===== src/rtl/imm_target_pkg.sv =====
// Shared types and constants for the immediate/branch target table.
package imm_target_pkg;

    typedef enum logic {
        IDLE = 1'b0,
        LOAD = 1'b1
    } state_t;

    // Value returned for an entry that has not been written since reset.
    localparam int unsigned UNLOADED_VAL = 1;

endpackage


===== src/rtl/imm_target_mem.sv =====
// Target entry storage with per-entry loaded bits, one write port and one
// registered read port. The read result holds when no read is requested.
module imm_target_mem
    import imm_target_pkg::*;
#(
    parameter int PC_WIDTH = 8,
    parameter int ADDR_W   = 4
) (
    input  logic                Clk,
    input  logic                Reset_n,
    input  logic                wr_en,
    input  logic [ADDR_W-1:0]   wr_addr,
    input  logic [PC_WIDTH-1:0] wr_data,
    input  logic                rd_en,
    input  logic [ADDR_W-1:0]   rd_addr,
    output logic [PC_WIDTH-1:0] rd_entry,
    output logic                rd_loaded
);

    localparam int DEPTH = 2**ADDR_W;
    localparam logic [PC_WIDTH-1:0] DEFAULT_VAL = PC_WIDTH'(UNLOADED_VAL);

    logic [PC_WIDTH-1:0] entry_q [DEPTH];
    logic [PC_WIDTH-1:0] entry_d [DEPTH];
    logic [DEPTH-1:0]    valid_q, valid_d;
    logic [PC_WIDTH-1:0] rd_entry_q, rd_entry_d;
    logic                rd_loaded_q, rd_loaded_d;

    // Next-state for storage and the registered read port.
    always_comb begin
        entry_d     = entry_q;
        valid_d     = valid_q;
        rd_entry_d  = rd_entry_q;
        rd_loaded_d = rd_loaded_q;
        if (wr_en) begin
            entry_d[wr_addr] = wr_data;
            valid_d[wr_addr] = 1'b1;
        end
        if (rd_en) begin
            rd_entry_d  = entry_q[rd_addr];
            rd_loaded_d = valid_q[rd_addr];
        end
    end

    // Storage flops; reset loads the default value so misses need no extra mux.
    always_ff @(posedge Clk or negedge Reset_n) begin
        if (!Reset_n) begin
            for (int i = 0; i < DEPTH; i++) begin
                entry_q[i] <= DEFAULT_VAL;
            end
            valid_q     <= '0;
            rd_entry_q  <= DEFAULT_VAL;
            rd_loaded_q <= 1'b1;
        end else begin
            entry_q     <= entry_d;
            valid_q     <= valid_d;
            rd_entry_q  <= rd_entry_d;
            rd_loaded_q <= rd_loaded_d;
        end
    end

    assign rd_entry  = rd_entry_q;
    assign rd_loaded = rd_loaded_q;

endmodule


===== src/rtl/imm_target_table.sv =====
// Immediate/branch target table: streaming loader plus absolute or
// PC-relative lookup. Optional feature macro: IMM_TARGET_TABLE_RELATIVE_EN
// (defined: rd_rel selects PC-relative mode; undefined: absolute only).
//
// state | meaning
// IDLE  | lookups accepted, waiting for ld_start
// LOAD  | accepting load beats at ptr, lookups stalled
module imm_target_table
    import imm_target_pkg::*;
#(
    parameter int PC_WIDTH = 8,
    parameter int ADDR_W   = 4
) (
    input  logic                Clk,
    input  logic                Reset_n,
    input  logic                ld_start,
    input  logic [ADDR_W-1:0]   ld_base,
    input  logic                ld_valid,
    output logic                ld_ready,
    input  logic [PC_WIDTH-1:0] ld_data,
    input  logic                ld_abort,
    output logic                ld_done,
    input  logic                rd_req,
    output logic                rd_ready,
    input  logic [ADDR_W-1:0]   rd_addr,
    input  logic                rd_rel,
    input  logic [PC_WIDTH-1:0] pc_in,
    output logic                rd_valid,
    output logic [PC_WIDTH-1:0] rd_data,
    output logic                rd_miss
);

    state_t              state_q, state_d;
    logic [ADDR_W-1:0]   ptr_q, ptr_d;
    logic                ld_done_q, ld_done_d;
    logic                rd_valid_q, rd_valid_d;
    logic                wr_en;
    logic                rd_accept;
    logic [PC_WIDTH-1:0] rd_entry;
    logic                rd_loaded;

    assign ld_ready  = (state_q == LOAD);
    assign rd_ready  = (state_q == IDLE);
    assign rd_accept = rd_req && rd_ready;
    // An abort beat is dropped even if ld_valid is high.
    assign wr_en     = (state_q == LOAD) && ld_valid && !ld_abort;

    // Load FSM next-state, pointer advance and done pulse.
    always_comb begin
        state_d    = state_q;
        ptr_d      = ptr_q;
        ld_done_d  = 1'b0;
        rd_valid_d = rd_accept;
        case (state_q)
            IDLE: begin
                if (ld_start) begin
                    state_d = LOAD;
                    ptr_d   = ld_base;
                end
            end
            LOAD: begin
                if (ld_abort) begin
                    state_d   = IDLE;
                    ld_done_d = 1'b1;
                end else if (ld_valid) begin
                    if (ptr_q == '1) begin
                        state_d   = IDLE;
                        ld_done_d = 1'b1;
                    end else begin
                        ptr_d = ptr_q + 1'b1;
                    end
                end
            end
            default: state_d = IDLE;
        endcase
    end

    // FSM and strobe registers; reset mid-load drops the load with no done pulse.
    always_ff @(posedge Clk or negedge Reset_n) begin
        if (!Reset_n) begin
            state_q    <= IDLE;
            ptr_q      <= '0;
            ld_done_q  <= 1'b0;
            rd_valid_q <= 1'b0;
        end else begin
            state_q    <= state_d;
            ptr_q      <= ptr_d;
            ld_done_q  <= ld_done_d;
            rd_valid_q <= rd_valid_d;
        end
    end

    imm_target_mem #(
        .PC_WIDTH (PC_WIDTH),
        .ADDR_W   (ADDR_W)
    ) u_mem (
        .Clk       (Clk),
        .Reset_n   (Reset_n),
        .wr_en     (wr_en),
        .wr_addr   (ptr_q),
        .wr_data   (ld_data),
        .rd_en     (rd_accept),
        .rd_addr   (rd_addr),
        .rd_entry  (rd_entry),
        .rd_loaded (rd_loaded)
    );

`ifdef IMM_TARGET_TABLE_RELATIVE_EN
    logic [PC_WIDTH-1:0] pc_q, pc_d;
    logic                rel_q, rel_d;

    // Capture PC and mode with the accepted lookup so the sum tracks the read.
    always_comb begin
        pc_d  = pc_q;
        rel_d = rel_q;
        if (rd_accept) begin
            pc_d  = pc_in;
            rel_d = rd_rel;
        end
    end

    // Lookup context registers.
    always_ff @(posedge Clk or negedge Reset_n) begin
        if (!Reset_n) begin
            pc_q  <= '0;
            rel_q <= 1'b0;
        end else begin
            pc_q  <= pc_d;
            rel_q <= rel_d;
        end
    end

    // Two's-complement add wraps naturally at PC_WIDTH bits.
    assign rd_data = rel_q ? (pc_q + rd_entry) : rd_entry;
`else
    logic unused_rel_inputs;
    assign unused_rel_inputs = &{1'b0, rd_rel, pc_in};
    assign rd_data = rd_entry;
`endif

    assign ld_done  = ld_done_q;
    assign rd_valid = rd_valid_q;
    assign rd_miss  = !rd_loaded;

endmodule


===== config.mk =====
export PLATFORM = asap7
export DESIGN_NAME = imm_target_table
export DESIGN_NICKNAME = d
export VERILOG_FILES = /design/src/rtl/imm_target_pkg.sv /design/src/rtl/imm_target_mem.sv /design/src/rtl/imm_target_table.sv
export SDC_FILE = /design/constraint.sdc
export NUM_CORES = 1
export LEC_CHECK = 0
export ABC_CLOCK_PERIOD_IN_PS = 325
export BUFFER_PORTS_ARGS = -buffer_cell BUFx4_ASAP7_75t_R
export CAP_MARGIN = 20
export CORE_MARGIN = 1
export CORE_UTILIZATION = 34
export CORNER = BC
export DETAILED_ROUTE_END_ITERATION = 8
export PLACE_DENSITY = 0.53
export SYNTH_ARGS = -nofsm -noshare
export SYNTH_HDL_FRONTEND = slang
export SYNTH_HIERARCHICAL = 1
export SYNTH_MINIMUM_KEEP_SIZE = 0
export SYNTH_SLANG_ARGS = --single-unit

===== constraint.sdc =====
# times in ps, capacitances in fF
create_clock -name Clk -period 325 [get_ports Clk]
set_input_delay 48.75 -clock Clk [delete_from_list [all_inputs] [get_ports Clk]]
set_output_delay 48.75 -clock Clk [all_outputs]
set_load 2 [all_outputs]

======== After elaboration in Yosys (flattened, before gate mapping) ========
Index checks and enable logic that the tools add are counted.
cells by class
  multiplexer cells ....................... 24
  bitwise gates (word level) .............. 4
  eq/ne operators ......................... 5
  $lt $le $gt $ge ......................... 6
  div/mod/pow operators ................... 0
  add/sub/neg operators ................... 1
  shift operators ......................... 0
  $mul .................................... 0
  reduce and logical (&&, ||, !) cells .... 8
operators by type and width
  operator             count
  $bwmux 128           1
  $bmux 8 s4           1
  $demux 8 s4          1
  $mux 8               3
  $mux 4               4
  $or 16x16->16        1
  $ge 5x5->1 const B   2
  $lt 4x5->1 const B   2
  $mux 1               10
  $not 4->5            2
  $ne 2x2->1 const B   4
  $pmux 4 s2           1
  $logic_and 1x1->1    5
  $lt 5x1->1 const B   1
  $add 4x1->4 const B  1
  $bmux 1 s4           1
  $demux 1 s4          1
  $eq 4x4->1 const B   1
  $ge 4x1->1 const B   1
  $reduce_and 4->1     1
  $logic_not 1->1      2
  $pmux 1 s2           1
  $not 1->1            1
word-level totals
  bits in latches ......................... 0
  bits in registers ....................... 160
  output and inout port bits .............. 13
  memory bits (writable) .................. 0
  memory bits (read-only) ................. 0
  input port bits ......................... 31
  memories ................................ 0
  logic and storage cells ................. 71

======== Longest topological paths before layout ========
Gate-level depths: netlist (run 1).
  word-level depth ........................ 6
  gate-level depth with buffers ........... 10
  gate-level depth less buffers ........... 8

======== By module ========
Netlist (run 1), hierarchy kept.
by module, submodules not included
  module            cells an instance  area an instance (um^2)  instances  sequential area each (um^2)
  imm_target_mem    772                113.068                  1          57.999
  imm_target_table  48                 6.284                    1          2.654

======== Least setup slack after synthesis (run 1) ========
Ideal clock, no wire load.
  path kind ............................... reg2reg
  start point ............................. reg state_q (netlist: ld_ready)
  end point ............................... reg u_mem/entry_q[118] (netlist name)
  required time ........................... 310.3 ps
  setup time .............................. 14.7 ps
  arrival ................................. 237.5 ps
  path slack .............................. 72.8 ps
  clock period less this slack ............ 252.2 ps
  buffers on the path ..................... 3
  stages on the path, launching flop included .. 11
  path through ............................ DFFASRHQNx1 > BUFx6f > OR3x1 > INVx1 > INVx1 > OR3x1 > OR3x1 > BUFx2 > BUFx2 > NAND2x1 > OA21x2
on the way
  word-level cells in the longest chain between the ends .. 2
ends and longest elaborated chain
  element                          RTL line                source
  start, declared                  imm_target_table.sv:33  state_t state_q, state_d;
  start signal, assigned           imm_target_table.sv:86  state_q <= state_d;
  $logic_and 1x1->1 (2 in series)  imm_target_table.sv:46  assign wr_en = (state_q == LOAD) && ld_valid && !ld_abort;
  named net wr_en                  imm_target_table.sv:37  logic wr_en;
  end signal, assigned             imm_target_mem.sv:55    entry_q <= entry_d;
  end, declared                    imm_target_mem.sv:23    logic [PC_WIDTH-1:0] entry_q [DEPTH];
The timed path passes the listed nets, and every way through them passes these cells.
A chain may end at the register's enable or synchronous reset.

======== Worst setup path after layout (run 1) ========
  start point ............................. reg state_q (netlist: ld_ready)
  end point ............................... reg u_mem/entry_q[67] (netlist name)
The elaborated chain is that of the path after synthesis.

==> metrics.yaml, run 1 <==
place:
  place_inst: 1108
  routabilityCongestion: 0.553
  io_buffer_count: 34
  place_hpwl_um: 1710
logic_synthesis:
  synth_top_cell_area_share: 0.508
  ys_types: 33
  ys_async_sr_fraction: 1.00
  synthXorXnorAreaFrac: 0
  synth_comb_area_leader: "compound AO/OA/AOI/OAI gates"
  yosys_warnings: 33
  yosys.cell_count.top_type: "DFFASRHQNx1"
  synth_area_leaders: "DFFASRHQNx1 51%, NAND2x1 11%, OA21x2 6.6%"
  yosys.area_share.adder: 0
  ys_seq_area_frac: 0.508
  synth_cells: 820
  yosysTopAreaCell: "DFFASRHQNx1"
  synth_area_per_cell_um2: 0.146
  ys.flop_type: "DFFASRHQNx1"
  synth_common_cells: "160 x DFFASRHQNx1, 152 x NAND2x1, 89 x AO21x1"
  synth_compound_area_frac: 0.211
  yosys.area_share.simple: 0.203
  synth_area_um2: 119
  ys_seq_elements: 160
global_route:
  grt_max_degree: 45
  grt_pass1_wl_um: 3960
  first_global_vias: 7003
  track_usage: 0.0743
  grt-ovfl-total: 0
setup_path:
  cp_data_required_time_ps: 373
  critical_path_class: "reg2reg"
  cp-start-kind: "register"
  end_kind: "register"
  worstPathMaxFanout: 17
  critical_path_arrival_ps: 306
timing:
  finalHoldViolCount: 0
  setup_tns_ps: 0
  fin_crit_ps: 258
  slew_violations: 0
  rsz0062_at_grt: "false"
  finalClockSkew_ps: 3.85
  fmax_ghz: 3.87
  post-route-period-util: 0.795
  relSlewSlack: 0.583
  worst_slew_pin_slew_ps: 133
  finalSetupViolations: 0
  hold_slack_ps: 4.94
routing:
  via_per_inst: 6.97
  vias: 7945
  dr.pass1.iters: 3
  ant_nets: 0
  first_iter_violations: 214
  wl_per_cell_um: 2.28
  drc: 0
  drt_wl_total_um: 2590
clocking:
  path_clk_slew_ps: 12
  htree_levels: 4
  cts_tree: "done"
  cts_inserted_buffers: 17
  insertion_delay_ps: 63
  ctsResizeCount: 0
  cts_buffer_depth: 2
  cts_root_buf: "BUFx4"
  cts_sinks: 160
power:
  p_sw_frac: 0.305
  switchingPower_uw: 923
  p_clk_frac: 0.219
  pwr-share-seq: 0.458
  p_leak_uw: 0.0694
  combPwrFrac: 0.324
  p_int_uw: 2100
  ir_drop_uv: 4760
  power_density_nw_per_um2: 22400
die:
  die-area_um2: 430
  fp.dieH_um: 20.7
  core_um2: 348
  initial_utilization: 0.343
  ioPinCount: 44
  die_x_um: 20.7
  row_count: 69
layout:
  layout-drive-gt1-share: 0.260
  synthToLayoutAreaGrowth_pct: 13.2
  nNetsFinal: 1021
  final_cell_count_no_fill: 1140
  n_antenna_cell: 0
run_status:
  status: "completed"
hold_path:
  hp-class: "in2reg"
job:
  cap_violations: 0
[final cells by class]
class / count / area (µm²)
clock buffer: 24 / 4.24
clock inverter: 7 / 0.612
fill: 1758 / 213
inverter: 81 / 3.65
multi-input combinational: 516 / 49.5
sequential: 160 / 60.7
tap: 138 / 4.02
tie: 160 / 7.00
timing repair buffer: 54 / 5.44
[per-stage QoR]
step | setup slack (ps) | power (µW) | util | instance area, µm²
6_report | 66.8 | 3020 | 0.388 | 135
5_1_grt | 55.3 | 3120 | 0.388 | 135
4_1_cts | 68.0 | 3030 | 0.388 | 135
3_5_place_dp | 45.6 | 2370 | 0.374 | 130
3_3_place_gp | 48.9 | 2370 | 0.374 | 130
2_1_floorplan | 72.8 | 2240 | - | 126
[power groups by stage]
stage	Sequential, µW	Combinational, µW	Clock, µW
3_5_place_dp	1400	974	0
4_1_cts	1380	979	669
6_report	1380	978	660
5_1_grt	1400	1030	692
2_1_floorplan	1380	860	0
3_3_place_gp	1400	967	0
[placed cells by master, fill, tap and decap left out]
| cell | n |
|---|---|
| OR4x1 | 7 |
| AO221x1 | 1 |
| INVx3 | 3 |
| OR5x1 | 6 |
| BUFx8 | 2 |
| AND4x2 | 1 |
| AO21x1 | 89 |
| INVx4 | 4 |
| AOI211x1 | 1 |
| INVx5 | 2 |
| AO33x2 | 6 |
| INVx2 | 2 |
| BUFx4 | 35 |
| BUFx12 | 1 |
| BUFx6f | 4 |
| BUFx3 | 15 |
| OA211x2 | 54 |
| AOI22x1 | 1 |
| DFFASRHQNx1 | 160 |
| AOI21x1 | 1 |
| OR2x6 | 1 |
| TIEHIx1 | 160 |
| NAND2x1 | 152 |
| OA22x2 | 3 |
| BUFx2 | 5 |
| BUFx10 | 16 |
| AO222x2 | 3 |
| INVx1 | 77 |
| OA21x2 | 77 |
| OR2x2 | 2 |
| AND2x2 | 25 |
| AND3x1 | 22 |
| OAI21x1 | 6 |
| OR3x1 | 14 |
| AO32x1 | 1 |
| NOR2x1 | 43 |
[timing repair]
item                                   in CTS  in global routing
setup buffers                               0                  0
endpoints found under the hold margin      16                  0
hold buffers                                1                  0
[path summary, 6_finish.rpt]
kind / slack [ps] / depth (start not counted) / to / from
max: 67 / 6 / u_mem/entry_q[67] / ld_ready
min: 5 / 3 / ptr_q[2] / ld_base[2]
max reg2reg: 67 / 6 / u_mem/entry_q[67] / ld_ready
min reg2reg: 39 / 1 / u_mem/valid_q[9] / u_mem/valid_q[9]
max in group asynchronous: 219 / 4 / u_mem/entry_q[65] / Reset_n
min in group asynchronous: 5 / 2 / u_mem/entry_q[41] / Reset_n
[logic make-up after synthesis]
logic type | after synthesis
AND/OR/NAND/NOR | 273
flip-flops | 160
AO/OA/AOI/OAI | 243
other | 2
buffers and inverters | 142
[sequential cells by signal (all words and copies together) (netlist names)]
register         flops
ld_done              1
ptr_q                4
u_mem/rd_loaded      1
u_mem/rd_entry       8
u_mem/valid_q       16
rd_valid             1
u_mem/entry_q      128
ld_ready             1
[layer usage]
layer,global-route usage,routed length [µm],vias up
M4,0.0166,154,41
M1,-,-,2909
M5,0.0174,52,0
M3,0.148,1280,331
M7,0,0,-
M2,0.182,1110,4664
M6,0,0,0
[worst max-delay path: stages (launching register included)]
cell and delay, ps:
DFFASRHQNx1 44, OR3x1 27, INVx1 17, AND3x1 46
NAND2x1 59, NAND2x1 21, OA21x2 18
(Power assumes the default switching activity.)
==> run 2: changes to the inputs <==
- ABC_CLOCK_PERIOD_IN_PS: 325 -> 240
- clock period: 325 -> 240 ps (I/O delays scaled with it)
==> metrics.yaml, run 2 (synthesized netlist as in run 1, its figures left out) <==
power:
  ir_drop_uv: 7270  # +53%
  pwr-share-seq: 0.444  # -0.014
  finalPower_uw: 4190  # +39%
  p_int_uw: 2940  # +40%
  p_leak_uw: 0.0732  # +5.4%
  switchingPower_uw: 1250  # +35%
  combPwrFrac: 0.325  # about the same
  power_density_nw_per_um2: 30200  # +35%
  p_sw_frac: 0.298  # -0.00723
  p_clk_frac: 0.231  # +0.012
clocking:
  post-cts-setup-buffers: 0  # unchanged
  path_clk_slew_ps: 12  # about the same
  htree_levels: 4  # unchanged
  cts_buffer_depth: 2  # unchanged
  cts_inserted_buffers: 17  # unchanged
  cts_sinks: 160  # unchanged
  cts_root_buf: "BUFx4"
  cts_tree: "done"
  ctsResizeCount: 0  # unchanged
  insertion_delay_ps: 66  # +2 ps
layout:
  largest_reg_flops: 128  # unchanged
  synthToLayoutAreaGrowth_pct: 16.4
  regMostFlops: "u_mem/entry_q"
  final_cell_mix: "160 x DFFASRHQNx1, 160 x TIEHIx1, 151 x NAND2x1"
  nNetsFinal: 1055  # +3.3%
  n_antenna_cell: 0  # unchanged
  utilization: 0.399  # +0.0109
  layout-drive-gt1-share: 0.287  # +0.0269
routing:
  ant_nets: 0  # unchanged
  wl_per_cell_um: 2.14  # -6.1%
  dr.pass1.iters: 4  # +1
  wl_m2_um: 1090  # -2.2%
  wl_m4_um: 125  # -19%
  drt_wl_total_um: 2510  # -3.2%
  vias: 8018  # +0.92%
  dr_wl_m3_um: 1240  # -2.7%
  first_iter_violations: 209  # -2.3%
  drc: 0  # unchanged
  via_per_inst: 6.82  # -2.1%
place:
  place_hpwl_um: 1700  # -0.43%
  routabilityCongestion: 0.561  # +1.4%
  io_buffer_count: 34  # unchanged
  post-place-ws_ps: 12.4  # -33.2 ps
setup_path:
  rr_worst_depth: 8  # +2
  reg2reg_from: "ld_ready"
  reg2reg_slack_ps: 17  # -50 ps
  critical_path_arrival_ps: 272  # -35 ps
  critical_path_class: "reg2reg"
  cp_data_required_time_ps: 289  # -84 ps
  worstPathMaxFanout: 17  # unchanged
  end_kind: "register"
  max_stage_delay_ps: 45  # -14 ps
  cp-start-kind: "register"
  regToRegEndpoint: "u_mem/entry_q[111]"
  cp_slowest_cell: "DFFASRHQNx1"
  cp_common_cell: "OR3x1"
  cp_cell_sequence: "OR3x1, INVx2, INVx1, OR3x1, OR3x1, BUFx6f, NAND2x1, OA21x2"
timing:
  fmax_ghz: 4.49  # +16%
  relSlewSlack: 0.746  # +0.163
  finalClockSkew_ps: 4.50  # +0.651 ps
  rsz0062_at_grt: "false"
  finalHoldViolCount: 0  # unchanged
  worst_slew_pin_slew_ps: 81.4  # -52.0 ps
  hold_slack_ps: 4.59  # -0.344 ps
  fin_crit_ps: 223  # -35.5 ps
  slew_violations: 0  # unchanged
  finalSetupViolations: 0  # unchanged
  setup_ws_ps: 17.3  # -49.5 ps
  setup_tns_ps: 0  # unchanged
  post-route-period-util: 0.928  # +0.133
die:
  die-area_um2: 430  # unchanged
  row_count: 69  # unchanged
  die_x_um: 20.7  # unchanged
  fp.dieH_um: 20.7  # unchanged
  ioPinCount: 44  # unchanged
  core_um2: 348  # unchanged
  initial_utilization: 0.343  # unchanged
job:
  cap_violations: 0  # unchanged
hold_path:
  hp-class: "in2reg"
  holdPathStages: 3  # unchanged
  min-delay-start: "ld_base[0]"
  whs_endpoint: "ptr_q[0]"
global_route:
  track_usage: 0.0728  # -0.00154
  grt_pass1_wl_um: 3930  # -0.78%
  first_global_vias: 7252  # +3.6%
  grt_max_degree: 36  # -20%
  grt-ovfl-total: 0  # unchanged
run_status:
  status: "completed"
-- run 2: changes by cell type in the layout (fill, tap and decap cells not counted), sizes merged --
cell | previous run | this run
INV | 88 | 87
BUF | 78 | 114
-- run 2: what timing repair did --
item                       in CTS  in global routing
hold buffers                   10                 11
hold endpoints to repair       32                 18
setup endpoints to repair       0                  0
-- run 2: cell type report --
class / count / area (µm²)
fillers: 1775 / 209
flip-flops and latches: 160 / 60.7
multi-input cells: 516 / 49.5
repair buffers: 88 / 8.65
tie cells: 160 / 7.00
clock buffers: 26 / 4.87
well taps: 138 / 4.02
inverters: 81 / 3.66
clock inverters: 6 / 0.510
-- run 2: power groups by stage --
stage | clock network (µW) | logic, µW | registers, µW
after detailed placement | 0 | 1350 | 1880
after floorplan | 0 | 1170 | 1870
after CTS | 980 | 1360 | 1870
after global placement | 0 | 1340 | 1890
final | 967 | 1360 | 1860
after global routing | 1010 | 1430 | 1890
-- run 2: per-stage QoR --
stage	instance area, µm²	std cells
after floorplan	127	978
after global placement	132	1122
after detailed placement	132	1122
after CTS	138	1164
after global routing	139	1175
final	139	1175
-- run 2: per-layer routing --
metal  track usage  vias to the layer above  share of wire
M1               -                     2978              -
M2           0.175                     4717           0.43
M3           0.146                      280           0.49
M4          0.0150                       43          0.050
M5          0.0204                        0          0.022
M6               0                        0              0
M7               0                        -              0
-- run 2: worst max-delay path by stage --
stage	from	to	slack, ps	cells after the start
finish	ld_ready	u_mem/entry_q[111]	17	8
global route	ld_ready	u_mem/entry_q[103]	10	8
CTS	ld_ready	u_mem/entry_q[103]	24	8
detailed placement	ld_valid	u_mem/entry_q[103]	12	10
global placement	ld_valid	u_mem/entry_q[103]	14	10
floorplan	ld_ready	u_mem/entry_q[77]	3	9
-- run 2: critical path, delay by kind of cell (launching register included) --
family	cells	cell delay, ps
AO/OA/AOI/OAI	1	17
flip-flops	1	45
AND/OR/NAND/NOR	4	95
buffers and inverters	3	36
==> run 3: changes to the inputs <==
- BUFFER_PORTS_ARGS: -buffer_cell BUFx4_ASAP7_75t_R -> -buffer_cell BUFx2_ASAP7_75t_R
==> metrics.yaml, run 3 (synthesized netlist as in run 1, its figures left out) <==
run_status:
  status: "completed"
timing:
  worst_slew_pin_slew_ps: 91.9  # +10.5 ps
  finalClockSkew_ps: 5.17  # +0.674 ps
  post-route-period-util: 0.925  # -0.00272
  finalHoldViolCount: 0  # unchanged
  fmax_ghz: 4.50  # +0.29%
  rsz0062_at_grt: "false"
  slew_violations: 0  # unchanged
  fin_crit_ps: 222  # -0.652 ps
  setup_tns_ps: 0  # unchanged
  setup_ws_ps: 17.9  # +0.652 ps
  finalSetupViolations: 0  # unchanged
  relSlewSlack: 0.713  # -0.0327
routing:
  first_iter_violations: 182  # -13%
  dr.pass1.iters: 4  # unchanged
  ant_nets: 0  # unchanged
  wl_per_cell_um: 2.14  # about the same
  wl_m4_um: 130  # +4.0%
  via_per_inst: 6.79  # -0.44%
  dr_wl_m3_um: 1250  # +0.48%
  drt_wl_total_um: 2500  # -0.48%
  wl_m2_um: 1090  # unchanged
  vias: 7942  # -0.95%
  drc: 0  # unchanged
die:
  die-area_um2: 430  # unchanged
  fp.dieH_um: 20.7  # unchanged
  row_count: 69  # unchanged
  core_um2: 348  # unchanged
  initial_utilization: 0.343  # unchanged
  ioPinCount: 44  # unchanged
  die_x_um: 20.7  # unchanged
place:
  io_buffer_count: 34  # unchanged
  place_area_um2: 131  # -0.98%
  place_hpwl_um: 1670  # -1.8%
  routabilityCongestion: 0.551  # -1.9%
  place_inst: 1121  # -0.089%
  post-place-ws_ps: 11.2  # -1.18 ps
setup_path:
  cp-start-kind: "register"
  cp_cell_sequence: "OR3x1, INVx2, AND3x1, NAND2x2, NAND2x1, OA21x2"
  critical_path_class: "reg2reg"
  worstPathMaxFanout: 17  # unchanged
  max_stage_delay_ps: 44  # about the same
  cpLargestDelayFamily: "simple AND/OR/NAND/NOR gates"
  cp_slowest_cell: "DFFASRHQNx1"
  cp_data_required_time_ps: 288  # about the same
  critical_path_arrival_ps: 270  # about the same
  end_kind: "register"
  crit_buf_inv: 1  # -2
layout:
  utilization: 0.393  # -0.00578
  nNetsFinal: 1050  # -0.47%
  n_antenna_cell: 0  # unchanged
  final_cell_count_no_fill: 1169  # -0.51%
  seq_area_um2: 60.7  # unchanged
  final_area_um2: 137  # -1.4%
  synthToLayoutAreaGrowth_pct: 14.7
  multi_input_area_um2: 49.5  # unchanged
  layout-drive-gt1-share: 0.283  # -0.00415
  num-fill-cells: 1761  # -0.79%
  largest_reg_flops: 128  # unchanged
  regMostFlops: "u_mem/entry_q"
  final_cell_mix: "160 x DFFASRHQNx1, 160 x TIEHIx1, 151 x NAND2x1"
clocking:
  htree_levels: 4  # unchanged
  cts_sinks: 160  # unchanged
  cts_root_buf: "BUFx4"
  cts_buffer_depth: 2  # unchanged
  path_clk_slew_ps: 13  # about the same
  cts_inserted_buffers: 17  # unchanged
  insertion_delay_ps: 64  # -2 ps
  ctsResizeCount: 0  # unchanged
  cts_tree: "done"
global_route:
  first_global_vias: 7276  # +0.33%
  grt_max_degree: 59  # +64%
  grt-ovfl-total: 0  # unchanged
  track_usage: 0.0719  # -0.000865
  grt_pass1_wl_um: 3910  # -0.38%
power:
  ir_drop_uv: 7040  # -3.1%
  power_density_nw_per_um2: 30000  # -0.55%
  p_leak_uw: 0.0710  # -3.0%
hold_path:
  hp-class: "in2reg"
job:
  cap_violations: 0  # unchanged
run 3: worst reg2reg max path, stage by stage (launching register included):
cell,delay [ps]
DFFASRHQNx1,44
OR3x1,29
INVx2,12
AND3x1,42
NAND2x2,35
NAND2x1,27
OA21x2,17
run 3: where the power goes:
part | total [µW] | switching, µW | internal, µW
sequential | 1860 | 270 | 1590
clock | 905 | 375 | 530
combinational | 1340 | 585 | 756
run 3: what timing repair did:
| action | in CTS | in global routing |
|---|---|---|
| hold buffers | 16 | 1 |
| setup buffers | 0 | 0 |
| hold endpoints to repair | 45 | 1 |
run 3: worst paths after layout:
check                                  from            endpoint  slack (ps)  depth (start not counted)
min in group asynchronous           Reset_n   u_mem/entry_q[10]          11                          4
setup reg to reg                   ld_ready   u_mem/entry_q[67]          18                          6
max in group asynchronous           Reset_n  u_mem/entry_q[120]         165                          4
hold reg to reg            u_mem/valid_q[9]    u_mem/valid_q[9]          39                          1
hold / removal                   ld_data[0]   u_mem/entry_q[56]           4                          2
setup / recovery                   ld_ready   u_mem/entry_q[67]          18                          6
run 3: per-stage QoR:
step | power (µW) | hold slack (ps)
after floorplan | 3030 | 10.2
after global placement | 3200 | 38.6
after detailed placement | 3210 | 38.6
after CTS | 4130 | 0.531
after global routing | 4250 | 1.94
final | 4110 | 3.89
run 3: final cells by class:
type | instances | share of cell area
Timing Repair Buffer | 83 | 0.0516
Inverter | 81 | 0.0267
Tap cell | 138 | 0.0294
Sequential cell | 160 | 0.443
Multi-Input combinational cell | 516 | 0.362
Tie cell | 160 | 0.0511
Clock inverter | 4 | 0.00213
Clock buffer | 27 | 0.0341
run 3: per-layer routing:
metal	global-route usage	vias to the layer above	share of wire
M5	0.0139	0	0.013
M4	0.0161	37	0.052
M3	0.146	282	0.50
M7	0	-	0
M6	0	0	0
M2	0.175	4656	0.43
M1	-	2967	-
